$ cat src/rtl/gauss_octave_sched_if.sv
// Handshake bundle between the octave FIFOs, the shared Gaussian pipeline and the scheduler.
// The scheduler side uses the master modport; the FIFO/pipeline side uses slave.
interface gauss_octave_sched_if #(
    parameter int NREQ = 3
);
    logic [NREQ-1:0]   req_valid;
    logic [8*NREQ-1:0] req_din;
    logic [NREQ-1:0]   req_rd_en;
    logic [NREQ-1:0]   out_full;
    logic [NREQ-1:0]   out_wr_en;
    logic              g_clr;
    logic              g_valid;
    logic [7:0]        g_din;
    logic              busy;
    logic [1:0]        grant_id;
    logic              frame_done;
    logic [1:0]        frame_done_id;

    modport master (
        input  req_valid, req_din, out_full,
        output req_rd_en, out_wr_en, g_clr, g_valid, g_din,
               busy, grant_id, frame_done, frame_done_id
    );

    modport slave (
        output req_valid, req_din, out_full,
        input  req_rd_en, out_wr_en, g_clr, g_valid, g_din,
               busy, grant_id, frame_done, frame_done_id
    );
endinterface

$ cat src/rtl/gauss_octave_sched.sv
// Frame-level round-robin scheduler sharing one Gaussian blur pipeline among NREQ octave streams.
// Each frame: clear, stream N pixels, flush PRIME zeros, write only the N valid outputs.
module gauss_octave_sched #(
    parameter int NREQ  = 3,
    parameter int IMG_W = 640,
    parameter int IMG_H = 480,
    parameter int PRIME = 4
) (
    input  logic                 clk,
    input  logic                 rst,
    gauss_octave_sched_if.master bus
);
    localparam int unsigned NREQ_U  = NREQ;
    localparam int          SW      = $clog2(IMG_W * IMG_H + PRIME);
    localparam logic [1:0]  LAST_ID = 2'(NREQ - 1);
    localparam logic [SW-1:0] PRIME_S = SW'(PRIME);

    typedef enum logic [2:0] {IDLE, GRANT, STREAM, FLUSH, DONE} state_t;

    state_t            state;
    logic [1:0]        rr_ptr;
    logic [SW-1:0]     step;
    logic [SW-1:0]     nsize;
    logic              sel_found;
    logic [1:0]        sel_id;
    logic              fire;
    logic [NREQ-1:0]   grant_oh;
    logic [8*NREQ-1:0] din_sh;

    // Frame sizes are constants per octave; only the selection is dynamic.
    function automatic logic [SW-1:0] frame_size(input logic [1:0] k);
        case (k)
            2'd0:    return SW'(IMG_W * IMG_H);
            2'd1:    return SW'((IMG_W >> 1) * (IMG_H >> 1));
            2'd2:    return SW'((IMG_W >> 2) * (IMG_H >> 2));
            default: return SW'((IMG_W >> 3) * (IMG_H >> 3));
        endcase
    endfunction

    always_comb begin
        sel_found = 1'b0;
        sel_id    = '0;
        for (int unsigned i = 0; i < NREQ_U; i++) begin
            int unsigned idx;
            idx = (32'(rr_ptr) + i) % NREQ_U;
            if (!sel_found && |((bus.req_valid >> idx) & NREQ'(1))) begin
                sel_found = 1'b1;
                sel_id    = 2'(idx);
            end
        end
    end

    assign grant_oh = NREQ'(1) << bus.grant_id;
    assign din_sh   = bus.req_din >> {bus.grant_id, 3'b000};

    // Strobes are Mealy so an unstalled requester moves one pixel per cycle.
    always_comb begin
        fire          = 1'b0;
        bus.req_rd_en = '0;
        bus.out_wr_en = '0;
        bus.g_valid   = 1'b0;
        bus.g_din     = '0;
        case (state)
            STREAM: begin
                fire = |(bus.req_valid & grant_oh) && !(|(bus.out_full & grant_oh));
                if (fire) begin
                    bus.g_valid   = 1'b1;
                    bus.g_din     = din_sh[7:0];
                    bus.req_rd_en = grant_oh;
                    if (step >= PRIME_S) bus.out_wr_en = grant_oh;
                end
            end
            FLUSH: begin
                fire = !(|(bus.out_full & grant_oh));
                if (fire) begin
                    bus.g_valid = 1'b1;
                    if (step >= PRIME_S) bus.out_wr_en = grant_oh;
                end
            end
            default: ;
        endcase
    end

    always_ff @(posedge clk or posedge rst) begin
        if (rst) begin
            state             <= IDLE;
            rr_ptr            <= '0;
            step              <= '0;
            nsize             <= '0;
            bus.grant_id      <= '0;
            bus.busy          <= 1'b0;
            bus.frame_done    <= 1'b0;
            bus.frame_done_id <= '0;
            bus.g_clr         <= 1'b0;
        end else begin
            bus.g_clr      <= 1'b0;
            bus.frame_done <= 1'b0;
            case (state)
                IDLE: begin
                    if (sel_found) begin
                        bus.grant_id <= sel_id;
                        nsize        <= frame_size(sel_id);
                        step         <= '0;
                        bus.g_clr    <= 1'b1;
                        bus.busy     <= 1'b1;
                        state        <= GRANT;
                    end
                end
                GRANT: state <= STREAM;
                STREAM: begin
                    if (fire) begin
                        step <= step + 1'b1;
                        if (step == nsize - 1'b1) state <= FLUSH;
                    end
                end
                // step keeps counting through the flush so the write gate stays step>=PRIME.
                FLUSH: begin
                    if (fire) begin
                        step <= step + 1'b1;
                        if (step == nsize + PRIME_S - 1'b1) begin
                            state             <= DONE;
                            bus.frame_done    <= 1'b1;
                            bus.frame_done_id <= bus.grant_id;
                        end
                    end
                end
                DONE: begin
                    rr_ptr   <= (bus.grant_id == LAST_ID) ? 2'd0 : bus.grant_id + 2'd1;
                    bus.busy <= 1'b0;
                    state    <= IDLE;
                end
                default: state <= IDLE;
            endcase
        end
    end
endmodule
$ cat src/flat_wrapper.sv
// flat-port wrapper written by rule: the top's interface ports become plain ports
module gauss_octave_sched_flat 
#(
    parameter int NREQ  = 3,
    parameter int IMG_W = 640,
    parameter int IMG_H = 480,
    parameter int PRIME = 4
)
  (clk, rst, bus_req_valid, bus_req_din, bus_out_full, bus_req_rd_en, bus_out_wr_en, bus_g_clr, bus_g_valid, bus_g_din, bus_busy, bus_grant_id, bus_frame_done, bus_frame_done_id);
  gauss_octave_sched_if #(.NREQ(NREQ)) bus_i ();
  input  logic clk;
  input  logic rst;
  input wire logic [$bits(bus_i.req_valid)-1:0] bus_req_valid;
  input wire logic [$bits(bus_i.req_din)-1:0] bus_req_din;
  input wire logic [$bits(bus_i.out_full)-1:0] bus_out_full;
  output wire logic [$bits(bus_i.req_rd_en)-1:0] bus_req_rd_en;
  output wire logic [$bits(bus_i.out_wr_en)-1:0] bus_out_wr_en;
  output wire logic [$bits(bus_i.g_clr)-1:0] bus_g_clr;
  output wire logic [$bits(bus_i.g_valid)-1:0] bus_g_valid;
  output wire logic [$bits(bus_i.g_din)-1:0] bus_g_din;
  output wire logic [$bits(bus_i.busy)-1:0] bus_busy;
  output wire logic [$bits(bus_i.grant_id)-1:0] bus_grant_id;
  output wire logic [$bits(bus_i.frame_done)-1:0] bus_frame_done;
  output wire logic [$bits(bus_i.frame_done_id)-1:0] bus_frame_done_id;
  assign bus_i.req_valid = bus_req_valid;
  assign bus_i.req_din = bus_req_din;
  assign bus_i.out_full = bus_out_full;
  assign bus_req_rd_en = bus_i.req_rd_en;
  assign bus_out_wr_en = bus_i.out_wr_en;
  assign bus_g_clr = bus_i.g_clr;
  assign bus_g_valid = bus_i.g_valid;
  assign bus_g_din = bus_i.g_din;
  assign bus_busy = bus_i.busy;
  assign bus_grant_id = bus_i.grant_id;
  assign bus_frame_done = bus_i.frame_done;
  assign bus_frame_done_id = bus_i.frame_done_id;
  gauss_octave_sched #(.NREQ(NREQ), .IMG_W(IMG_W), .IMG_H(IMG_H), .PRIME(PRIME)) u_core (.clk(clk), .rst(rst), .bus(bus_i));
endmodule
$ cat config.mk
export PLATFORM = asap7
export DESIGN_NAME = gauss_octave_sched_flat
export DESIGN_NICKNAME = d
export VERILOG_FILES = /design/src/rtl/gauss_octave_sched_if.sv /design/src/rtl/gauss_octave_sched.sv /design/src/flat_wrapper.sv
export SDC_FILE = /design/constraint.sdc
export NUM_CORES = 1
export LEC_CHECK = 0
export BUFFER_PORTS_ARGS = -buffer_cell BUFx2_ASAP7_75t_R
export CAP_MARGIN = 20
export CORE_MARGIN = 1
export CORE_UTILIZATION = 35
export CORNER = BC
export CTS_BUF_LIST = BUFx4_ASAP7_75t_R
export DETAILED_ROUTE_END_ITERATION = 6
export GPL_ROUTABILITY_DRIVEN = 0
export GPL_TIMING_DRIVEN = 0
export HOLD_SLACK_MARGIN = 5.0
export PLACE_DENSITY = 0.66
export SLEW_MARGIN = 5
export SYNTH_ARGS = -nofsm -noshare
export SYNTH_HDL_FRONTEND = slang
export SYNTH_SLANG_ARGS = --single-unit
$ cat constraint.sdc
# times in ps, capacitances in fF
create_clock -name clk -period 240 [get_ports clk]
set_input_delay 12 -clock clk [delete_from_list [all_inputs] [get_ports clk]]
set_output_delay 12 -clock clk [all_outputs]
set_load 0.5 [all_outputs]
; ---- After elaboration in Yosys (flattened, before gate mapping)
; Index checks and enable logic that the tools add are counted.
[op_classes]
n_addsub = 7
div_mod_pow = 3
magnitude_cmp = 1
n_eq_ne = 15
shifts = 5
n_mux = 36
bitwise_logic = 2
reduce_logical = 18
[ops]
columns = operator, n
row1 = 3-bit by 32-bit >> shifter with 1-bit output, 3
row2 = "32-bit by 2-bit modulo with 32-bit output, second input constant", 2
row3 = 19-bit one-hot mux with 3 select lines, 1
row4 = 19-bit equality test, 2
row5 = 19-bit two-way mux, 2
row6 = 19-bit one-hot mux with 2 select lines, 1
row7 = "19-bit by 1-bit subtractor with 19-bit output, second input constant", 2
row8 = "2-bit by 2-bit modulo with 32-bit output, second input constant", 1
row9 = 3-bit two-way mux, 10
row10 = 24-bit by 5-bit >> shifter with 8-bit output, 1
row11 = "19-bit by 1-bit adder with 19-bit output, second input constant", 1
row12 = "19-bit by 3-bit adder with 19-bit output, second input constant", 1
row13 = "19-bit by 3-bit >= comparator with 1-bit output, second input constant", 1
row14 = 8-bit two-way mux, 2
row15 = "2-bit by 1-bit != test with 1-bit output, second input constant", 6
row16 = 3-bit one-hot mux with 4 select lines, 1
row17 = 1-bit two-way mux, 11
row18 = 2-bit two-way mux, 4
row19 = 3-bit bitwise AND, 2
row20 = "3-bit by 2-bit equality test with 1-bit output, second input constant", 2
row21 = 1-bit one-hot mux with 2 select lines, 3
row22 = 3-bit one-hot mux with 2 select lines, 1
row23 = 3-bit AND reduction, 2
row24 = 3-bit OR reduction, 2
row25 = other kinds (16), 23
[word_totals]
ff_bits = 50
input_bits = 32
out_inout_bits = 22
word_cells = 96

; ---- Longest topological paths before layout
; Gate-level depths: netlist of run 1.
[depth]
ltp_word = 11
ltp_mapped = 9
mapped_depth_nobuf = 6

; ---- Least setup slack after synthesis of run 1
; Ideal clock, no wire load.
[synth_path]
path_kind = reg-to-reg
startpoint = register u_core.step[0]
endpoint = register u_core.step[18]
arrival_time_ps = 231.8
t_required_ps = 224.8
setup_slack_ps = -7.0
stages_incl_launch_ff = 7
path_buffers = 0
cell_sequence = DFFASRHQNx1 -> OR5x1 -> OR4x2 -> OR2x2 -> OR5x1 -> OR5x1 -> OAI21x1
[synth_via]
elab_chain_cells = 3
[synth_lines]
columns = element, line_no
row1 = from (decl), gauss_octave_sched.sv:22  ; logic [SW-1:0] step;
row2 = from (signal assigned), gauss_octave_sched.sv:112  ; step <= step + 1'b1;
row3 = from (signal assigned), gauss_octave_sched.sv:119  ; step <= step + 1'b1;
row4 = 19-bit by 1-bit adder with 19-bit output, "gauss_octave_sched.sv:112, gauss_octave_sched.sv:119"
row5 = 19-bit two-way mux, "gauss_octave_sched.sv:111, gauss_octave_sched.sv:118"
row6 = 19-bit one-hot mux with 2 select lines, gauss_octave_sched.sv:98  ; case (state)
; No other way between the ends. The select of a mux whose other input is x is not followed.
; A chain may end at the register's enable or synchronous reset.

; ---- Worst setup path after layout of run 1
[layout_path]
startpoint = register u_core.step[8]
endpoint = output port bus_out_wr_en[0]
[layout_via]
elab_chain_cells = 4
[layout_lines]
columns = element, line_no
row1 = 19-bit by 3-bit >= comparator with 1-bit output (*), "gauss_octave_sched.sv:70, gauss_octave_sched.sv:77"
row2 = 3-bit two-way mux (*), "gauss_octave_sched.sv:70, gauss_octave_sched.sv:77"
row3 = 3-bit two-way mux (on tied branches), "gauss_octave_sched.sv:75, gauss_octave_sched.sv:66"
row4 = 3-bit one-hot mux with 2 select lines (*), gauss_octave_sched.sv:63  ; case (state)
row5 = to (decl), flat_wrapper.sv:17  ; output wire logic [$bits(bus_i.out_wr_en)-1:0] bus_out_wr_en;
; Every way passes the cells marked *; elsewhere a longest branch is shown, timed or not.

==> metrics.cfg, run 1 <==
[sta]
setup_viol=18
finClkSkew_ps=2.429
fmax_mhz=3972
setup_ws_ps=-11.73
rsz0062_at_grt=true
post-route-period-util_pct=104.9
relSlewSlack_pct=62.32
slew_viol_final=0
tightest_slew_ps=120.6
final-hold-violation-count=0
min_period_ps=251.7
whs_ps=9.082

[drt]
routedLengthm2_um=330
routedWlPerCell_um=1.861
vias=3209
wl_m4_um=67
ant_nets=0
firstDrtPassIters=4
wirelength_um=899
top_layer=M5
vias_per_cell=6.644
drc=0
drt_iter0_drc=68
wl_m3_um=452

[worst_setup_path]
crit_family=simple AND/OR/NAND/NOR gates
path_class=reg2out
critPathBufInv=2
arrival_ps=240
end_kind=primary output
cp_max_fo=10
crit_top_cell=AND5x1
max_stage_delay_ps=44
slowest_stage=DFFASRHQNx1
crit_chain=BUFx6f -> AND4x1 -> AND5x1 -> AND5x1 -> AO21x2 -> NOR3x1 -> BUFx3
crit_path_start_kind=register
critPathRequiredTime_ps=228

[placement]
portBuffers=53
place_area_um2=45.11
dp_slack_ps=-14.62
hpwl_um=639.8

[grt]
grt_max_degree=35
grt_pass1_wl_um=1432
grtUsageTotal_pct=7.176
grt-ovfl-total=0
grt_pass1_vias=3096

[job]
cap_violations=0

[cts]
clock_latency_ps=42
cts_sinks=34
h-tree-depth=2
path_clk_slew_ps=17
cts_buffer_depth=2
cts_tree=built
numCtsBuffers=5
cts_root_buf=BUFx4

[floorplan]
start_util_pct=35.52
die_h_um=12.36
dieArea_um2=152.8
die_width_um=12.36
coreArea_um2=105.8
ioPinCount=54
rows=38

[worst_hold_path]
hold_path.class=in2async

[layout]
antenna_cells=0
final_core_util_pct=46.21
area_growth_syn_to_layout_pct=30.10
fin_nets=439
postLayoutCellArea_um2=48.90
final_layout_size_suffix_gt1_share_pct=43.73

[power]
clkPwrFrac_pct=42.7
ir_drop_mv=2.459
power_frac_comb_pct=9.7
leakage_nw=31.99
power_density_nw_per_um2=6134
intPower_mw=0.2101
pwr-share-seq_pct=47.7
p_sw_mw=0.08985
switching_share_pct=29.95

[outcome]
failed_checks=setup timing
status=complete, but fails checks

[synthesis]
netlist_top_cells_area=DFFASRHQNx1, AND2x2, OA21x2
yosys.area.top_type_share_pct=34.29
synthCells=288
avgSynthCellArea_um2=0.1305
yosys_most_used_dff=DFFASRHQNx1
synth-async-reset-ratio_pct=100.0
netlist_area_um2=37.59
synth_seq_cells=34
ys_warn_count=1
ys_types=35
yosys.area.top_type=DFFASRHQNx1
yosysSeqAreaShare_pct=34.29

worst reg2reg max path: cells and delay by family, from the launching register on:
family / cells / stage delay [ps]
AO/OA/AOI/OAI: 4 / 82
buffers and inverters: 4 / 69
flip-flops: 1 / 47
AND/OR/NAND/NOR: 2 / 33
worst paths after layout:
kind,depth (start not counted),start,endpoint,slack [ps]
setup / recovery,7,u_core.step[8]$_DFFE_PP0P_,bus_out_wr_en[0],-12
hold / removal,3,rst,u_core.bus.busy$_DFFE_PP0P_,9
setup reg to reg,10,u_core.bus.grant_id[0]$_DFFE_PP0P_,u_core.step[9]$_DFFE_PP0P_,-4
hold reg to reg,1,u_core.bus.busy$_DFFE_PP0P_,u_core.bus.busy$_DFFE_PP0P_,40
max in group asynchronous,4,rst,u_core.step[12]$_DFFE_PP0P_,165
min in group clk,4,bus_req_valid[1],u_core.step[18]$_DFFE_PP0P_,9
state kept, by name (all words and copies together) (netlist names):
signal and count:
u_core.rr_ptr 2, u_core.nsize 4, u_core.state 3, u_core.step 19, u_core.bus.frame_done 1, u_core.bus.g_clr 1, u_core.bus.frame_done_id 2, u_core.bus.grant_id 1
u_core.bus.busy 1
timing repair:
item,in CTS,in global routing
gates cloned,2,1
resized for setup,23,5
setup endpoints to repair,25,28
hold buffers,1,1
pin swaps,9,6
endpoints found under the hold margin,2,18
setup buffers,15,6
layer usage:
metal,vias up,GRT usage (%)
M1,1220,-
M2,1775,16.21
M3,153,14.69
M4,61,1.763
M5,0,2.341
M6,0,0
M7,-,0
metrics by stage:
stage               total power [mW]  TNS (ps)  cells
finish                        0.3000    -75.81    483
CTS                           0.3000    -79.85    474
detailed placement            0.1741    -63.10    450
floorplan                     0.1607    -2.715    321
global route                  0.3102    -233.1    483
global placement              0.1738    -49.58    450
power groups by stage:
stage | combinational (mW) | sequential [mW] | clock, mW
floorplan | 0.0134 | 0.147 | 0
global placement | 0.0264 | 0.147 | 0
detailed placement | 0.0267 | 0.147 | 0
CTS | 0.0270 | 0.143 | 0.130
global route | 0.0311 | 0.143 | 0.136
finish | 0.0290 | 0.143 | 0.128
cell type report:
| type | count | area [µm²] |
|---|---|---|
| inverters | 32 | 1.473 |
| plain buffers | 18 | 1.677 |
| multi-input cells | 203 | 22.15 |
| well taps | 76 | 2.216 |
| tie cells | 34 | 1.487 |
| repair buffers | 79 | 6.371 |
| clock inverters | 2 | 0.1312 |
| fillers | 582 | 56.92 |
| clock buffers | 5 | 0.5103 |
| flip-flops and latches | 34 | 12.89 |
cells in the mapped netlist (6+ instances only):
| master | instances |
|---|---|
| OR4x1 | 9 |
| NOR3x1 | 6 |
| NOR2x1 | 10 |
| DFFASRHQNx1 | 34 |
| OA21x2 | 18 |
| NAND2x1 | 12 |
| AO22x1 | 9 |
| OAI21x1 | 10 |
| OR3x1 | 14 |
| XNOR2x2 | 7 |
| AO21x1 | 17 |
| BUFx2 | 18 |
| AND3x1 | 17 |
| INVx1 | 32 |
| AND2x2 | 23 |
| OR5x1 | 6 |
cells in the final DEF, fill, tap and decap left out, types with 5 or more instances in the layout:
cell type and instances:
AND2x2 22, AND3x1 17, AND5x1 5, AO21x1 16, AO22x1 9, AOI21x1 5, BUFx2 64, BUFx3 25
BUFx4 5, BUFx6f 6, DFFASRHQNx1 34, INVx1 29, NAND2x1 12, NOR2x1 10, NOR3x1 6, OA21x2 18
OAI21x1 11, OR3x1 13, OR4x1 9, OR5x1 6, TIEHIx1 34, XNOR2x2 7, XOR2x2 5
kinds of logic (layout without fill, tap and decap cells):
family                    count (synthesis)  count (layout)  share of synthesized area, %
and+or+nand+nor                         115             115                         29.64
AOI/OAI and AO/OA                        75              76                         23.39
DFF                                      34              34                         34.29
buffers and inverters                    51             136                         7.448
other                                     1              34                        0.1164
xor gates and xnor gates                 12              12                         5.120
Power figures use the tool's default switching activity.
==> inputs of run 2 (changes only) <==
--- a/config.mk
+++ b/config.mk
@@ -5,7 +5,7 @@
 export SDC_FILE = /design/constraint.sdc
 export NUM_CORES = 1
 export LEC_CHECK = 0
-export BUFFER_PORTS_ARGS = -buffer_cell BUFx2_ASAP7_75t_R
+export BUFFER_PORTS_ARGS = -buffer_cell BUFx4_ASAP7_75t_R
 export CAP_MARGIN = 20
 export CORE_MARGIN = 1
 export CORE_UTILIZATION = 35
==> metrics.cfg, run 2 (same netlist as run 1, synthesis figures left out) <==
[layout]
postLayoutCellArea_um2=50.67
multi_input_area_um2=22.18
fillers=572
top_regs=u_core.step x19, u_core.nsize x4, u_core.state x3
fin_nets=438
final_cell_mix=BUFx4, DFFASRHQNx1, TIEHIx1, INVx1
antenna_cells=0
fin_cells=483
final_layout_size_suffix_gt1_share_pct=44.72
regMostFlops=u_core.step
largest_reg_flops=19
final_common_cell=BUFx4
ff_latch_area_um2=12.89
area_growth_syn_to_layout_pct=34.80

[worst_setup_path]
slowest_stage=DFFASRHQNx1
crit_chain=BUFx6f -> AND2x4 -> AO21x1 -> AO21x1 -> BUFx6f -> OR2x6 -> AO21x2 -> NOR3x1 -> BUFx4f
arrival_ps=238
crit_path_start_kind=register
critPathRequiredTime_ps=228
path_class=reg2out
cp_max_fo=8
reg2reg_depth=9
end_kind=primary output
max_stage_delay_ps=44
reg2reg_slack_ps=6

[drt]
drc=0
firstDrtPassIters=4
vias=3212
wirelength_um=899
drt_iter0_drc=75
ant_nets=0
routedWlPerCell_um=1.861
vias_per_cell=6.650

[job]
cap_violations=0

[grt]
grt_pass1_wl_um=1438
grt_pass1_vias=3000
grt_max_degree=35
grt-ovfl-total=0
grtUsageTotal_pct=7.269

[floorplan]
ioPinCount=54
die_width_um=12.36
dieArea_um2=152.8
coreArea_um2=105.8
start_util_pct=35.52
rows=38
die_h_um=12.36

[cts]
h-tree-depth=2
cts_tree=built
numCtsBuffers=5
clock_latency_ps=43
path_clk_slew_ps=19
cts_root_buf=BUFx4
cts_buffer_depth=2
cts_sinks=34

[placement]
hpwl_um=647.1
place_area_um2=46.66
portBuffers=53
place_inst=450

[outcome]
status=complete, but fails checks
failed_checks=setup timing

[sta]
setup_ws_ps=-10.08
slew_viol_final=0
relSlewSlack_pct=80.39
final-hold-violation-count=0
rsz0062_at_grt=true
min_period_ps=250.1
finClkSkew_ps=3.660
tightest_slew_ps=62.76
setup_viol=13
post-route-period-util_pct=104.2
fmax_mhz=3999

[worst_hold_path]
hold_path.class=in2async

[power]
power_density_nw_per_um2=6380
ir_drop_mv=2.448
leakage_nw=34.06

[run 2: changes by cell type in the layout (fill, tap and decap cells not counted), sizes merged]
| cell | change |
|---|---|
| INV | +1 |
| OAI21 | -1 |
[run 2: final timing paths]
check	start	endpoint
max in group asynchronous	rst	u_core.nsize[15]$_DFFE_PP0P_
worst max-delay path	u_core.bus.grant_id[0]$_DFFE_PP0P_	bus_out_wr_en[0]
worst min register to register	u_core.bus.busy$_DFFE_PP0P_	u_core.bus.busy$_DFFE_PP0P_
worst max register to register	u_core.nsize[14]$_DFFE_PP0P_	u_core.step[9]$_DFFE_PP0P_
min in group clk	bus_req_valid[0]	u_core.nsize[14]$_DFFE_PP0P_
worst min-delay path	rst	u_core.state[1]$_DFFE_PP0P_
[run 2: critical path: cells and delay by family, from the launching register on]
kind | cells | cell delay [ps]
AOI/OAI and AO/OA | 3 | 57
buffers and inverters | 3 | 49
and+or+nand+nor | 3 | 44
DFF | 1 | 44
[run 2: through the flow]
| step | hold slack (ps) | setup slack [ps] | power (mW) | TNS [ps] | util, % |
|---|---|---|---|---|---|
| floorplan | 24.12 | -2.715 | 0.1607 | -2.715 | - |
| global placement | 39.59 | -15.44 | 0.1807 | -83.09 | 44.09 |
| detailed placement | 39.96 | -16.65 | 0.1809 | -79.90 | 44.09 |
| CTS | 10.69 | -9.487 | 0.3221 | -104.6 | 47.05 |
| global route | 6.209 | -16.91 | 0.3333 | -179.4 | 47.88 |
| finish | 4.897 | -10.08 | 0.3233 | -62.87 | 47.88 |
[run 2: timing repair]
| item | CTS | global route |
|---|---|---|
| cloned | 1 | 0 |
| hold buffers | 1 | 2 |
| setup buffers | 19 | 1 |
| endpoints found under the setup margin | 24 | 19 |
| pin swaps | 10 | 4 |
| gates resized for setup | 24 | 5 |
| hold endpoints to repair | 2 | 6 |
[run 2: routing by layer]
metal	share of wire [%]	routed length, µm	track usage, %
M7	0	0	0
M5	5.1	46	1.905
M2	38	345	16.90
M3	48	428	14.69
M6	0	0	0
M4	8.7	78	1.974
[run 2: report_power, final]
| part | internal (mW) | switching, mW | total (mW) |
|---|---|---|---|
| Combinational | 0.0217 | 0.0158 | 0.0375 |
| Sequential | 0.143 | 0 | 0.143 |
| Clock | 0.0578 | 0.0853 | 0.143 |
[run 2: cell type report]
type	instances	share of cell area, %
plain buffers	18	3.424
clock buffers	5	1.007
clock inverters	3	0.4892
inverters	32	2.906
multi-input cells	202	43.77
flip-flops and latches	34	25.44
well taps	76	4.374
tie cells	34	2.935
repair buffers	79	15.65
==> inputs of run 3 (changes only) <==
--- a/config.mk
+++ b/config.mk
@@ -15,7 +15,8 @@
 export GPL_ROUTABILITY_DRIVEN = 0
 export GPL_TIMING_DRIVEN = 0
 export HOLD_SLACK_MARGIN = 5.0
-export PLACE_DENSITY = 0.66
+export PLACE_DENSITY = 0.64
+export SKIP_CTS_REPAIR_TIMING = 1
 export SLEW_MARGIN = 5
 export SYNTH_ARGS = -nofsm -noshare
 export SYNTH_HDL_FRONTEND = slang
==> constraint.sdc (replaced) <==
# times in ps, capacitances in fF
create_clock -name clk -period 300 [get_ports clk]
set_input_delay 15 -clock clk [delete_from_list [all_inputs] [get_ports clk]]
set_output_delay 15 -clock clk [all_outputs]
set_load 0.5 [all_outputs]
==> metrics.cfg, run 3 (same netlist as run 1, synthesis figures left out) <==
[drt]
drt_iter0_drc=52
ant_nets=0
vias_per_cell=6.648
wirelength_um=851
routedWlPerCell_um=1.858
drc=0
vias=3045
firstDrtPassIters=2

[placement]
place_inst=450
portBuffers=53
hpwl_um=648.3

[grt]
grtUsageTotal_pct=6.828
grt_pass1_wl_um=1360
grt-ovfl-total=0
grt_max_degree=35
grt_pass1_vias=2844

[layout]
fin_nets=413
fillers=573
final_layout_size_suffix_gt1_share_pct=39.01
fin_cells=458
area_growth_syn_to_layout_pct=26.34
top_regs=u_core.step x19, u_core.nsize x4, u_core.state x3
regMostFlops=u_core.step
antenna_cells=0
final_common_cell=BUFx4
largest_reg_flops=19
final_cell_mix=BUFx4, DFFASRHQNx1, TIEHIx1, INVx1, AND2x2

[sta]
setup_viol=0
final-hold-violation-count=0
min_period_ps=284.2
finClkSkew_ps=3.023
relSlewSlack_pct=33.71
slew_viol_final=0
tightest_slew_ps=212.1
rsz0062_at_grt=false
whs_ps=5.359
post-route-period-util_pct=94.73
fmax_mhz=3519

[floorplan]
coreArea_um2=105.8
start_util_pct=35.52
die_h_um=12.36
dieArea_um2=152.8
die_width_um=12.36
rows=38
ioPinCount=54

[cts]
cts_sinks=34
h-tree-depth=2
cts_root_buf=BUFx4
path_clk_slew_ps=16
numCtsBuffers=5
clock_latency_ps=42
cts_buffer_depth=2
cts_tree=built

[worst_setup_path]
path_class=reg2out
cp_max_fo=10
critPathRequiredTime_ps=285
end_kind=primary output
r2r-start=u_core.step[0]$_DFFE_PP0P_
arrival_ps=269
crit_path_start_kind=register
crit_start=u_core.nsize[14]$_DFFE_PP0P_

[power]
power_density_nw_per_um2=5253
ir_drop_mv=1.818
leakage_nw=29.64

[worst_hold_path]
hold_path.class=in2reg
hp-start=bus_req_valid[2]

[job]
cap_violations=0

[outcome]
status=complete, no violations

-- run 3: final cells by class --
type | instances | area, µm² | area share [%]
tie | 34 | 1.487 | 3.132
timing repair buffer | 53 | 5.409 | 11.39
inverter | 32 | 1.400 | 2.947
clock inverter | 3 | 0.2041 | 0.4298
multi-input combinational | 202 | 21.94 | 46.21
buffer | 19 | 1.429 | 3.009
tap | 76 | 2.216 | 4.667
clock buffer | 5 | 0.5103 | 1.075
sequential | 34 | 12.89 | 27.14
-- run 3: stage by stage --
stage / util (%) / total power [mW] / TNS, ps / setup WS, ps / instance area, µm²
floorplan: - / 0.1285 / 0 / 53.04 / 39.03
CTS: 44.76 / 0.2521 / -3.953 / -2.064 / 47.37
global placement: 44.09 / 0.1445 / 0 / 39.82 / 46.66
finish: 44.87 / 0.2495 / 0 / 15.80 / 47.49
detailed placement: 44.09 / 0.1447 / 0 / 38.50 / 46.66
global route: 44.87 / 0.2588 / 0 / 3.862 / 47.49
-- run 3: power breakdown --
group	leakage [nW]	switching, mW	internal, mW	total, mW
clock	0.511	0.0639	0.0442	0.108
sequential	3.83	0	0.115	0.115
combinational	25.3	0.0120	0.0148	0.0268
total	29.6	0.0759	0.174	0.249
-- run 3: critical path, cell delays in order (launching register included) --
cell,delay (ps)
DFFASRHQNx1,48
BUFx3,24
INVx1,16
AND3x1,20
AO21x1,14
BUFx3,22
OR2x6,22
AO21x1,21
NOR3x1,16
BUFx4,21
-- run 3: final timing paths --
path,to,slack (ps),cells after the start
max,bus_out_wr_en[1],16,9
min in group asynchronous,u_core.bus.g_clr$_DFF_PP0_,30,2
max reg2reg,u_core.step[18]$_DFFE_PP0P_,34,6
min,u_core.nsize[14]$_DFFE_PP0P_,5,4
min reg2reg,u_core.bus.busy$_DFFE_PP0P_,40,1
max in group asynchronous,u_core.step[12]$_DFFE_PP0P_,237,2
-- run 3: per-layer routing --
metal  track usage [%]  part of all wire [%]  wire length, µm
M2               15.42                    37              319
M3               14.49                    51              430
M4               1.447                   7.1               60
M5               1.796                   4.9               42
M6                   0                     0                0
M7                   0                     0                0
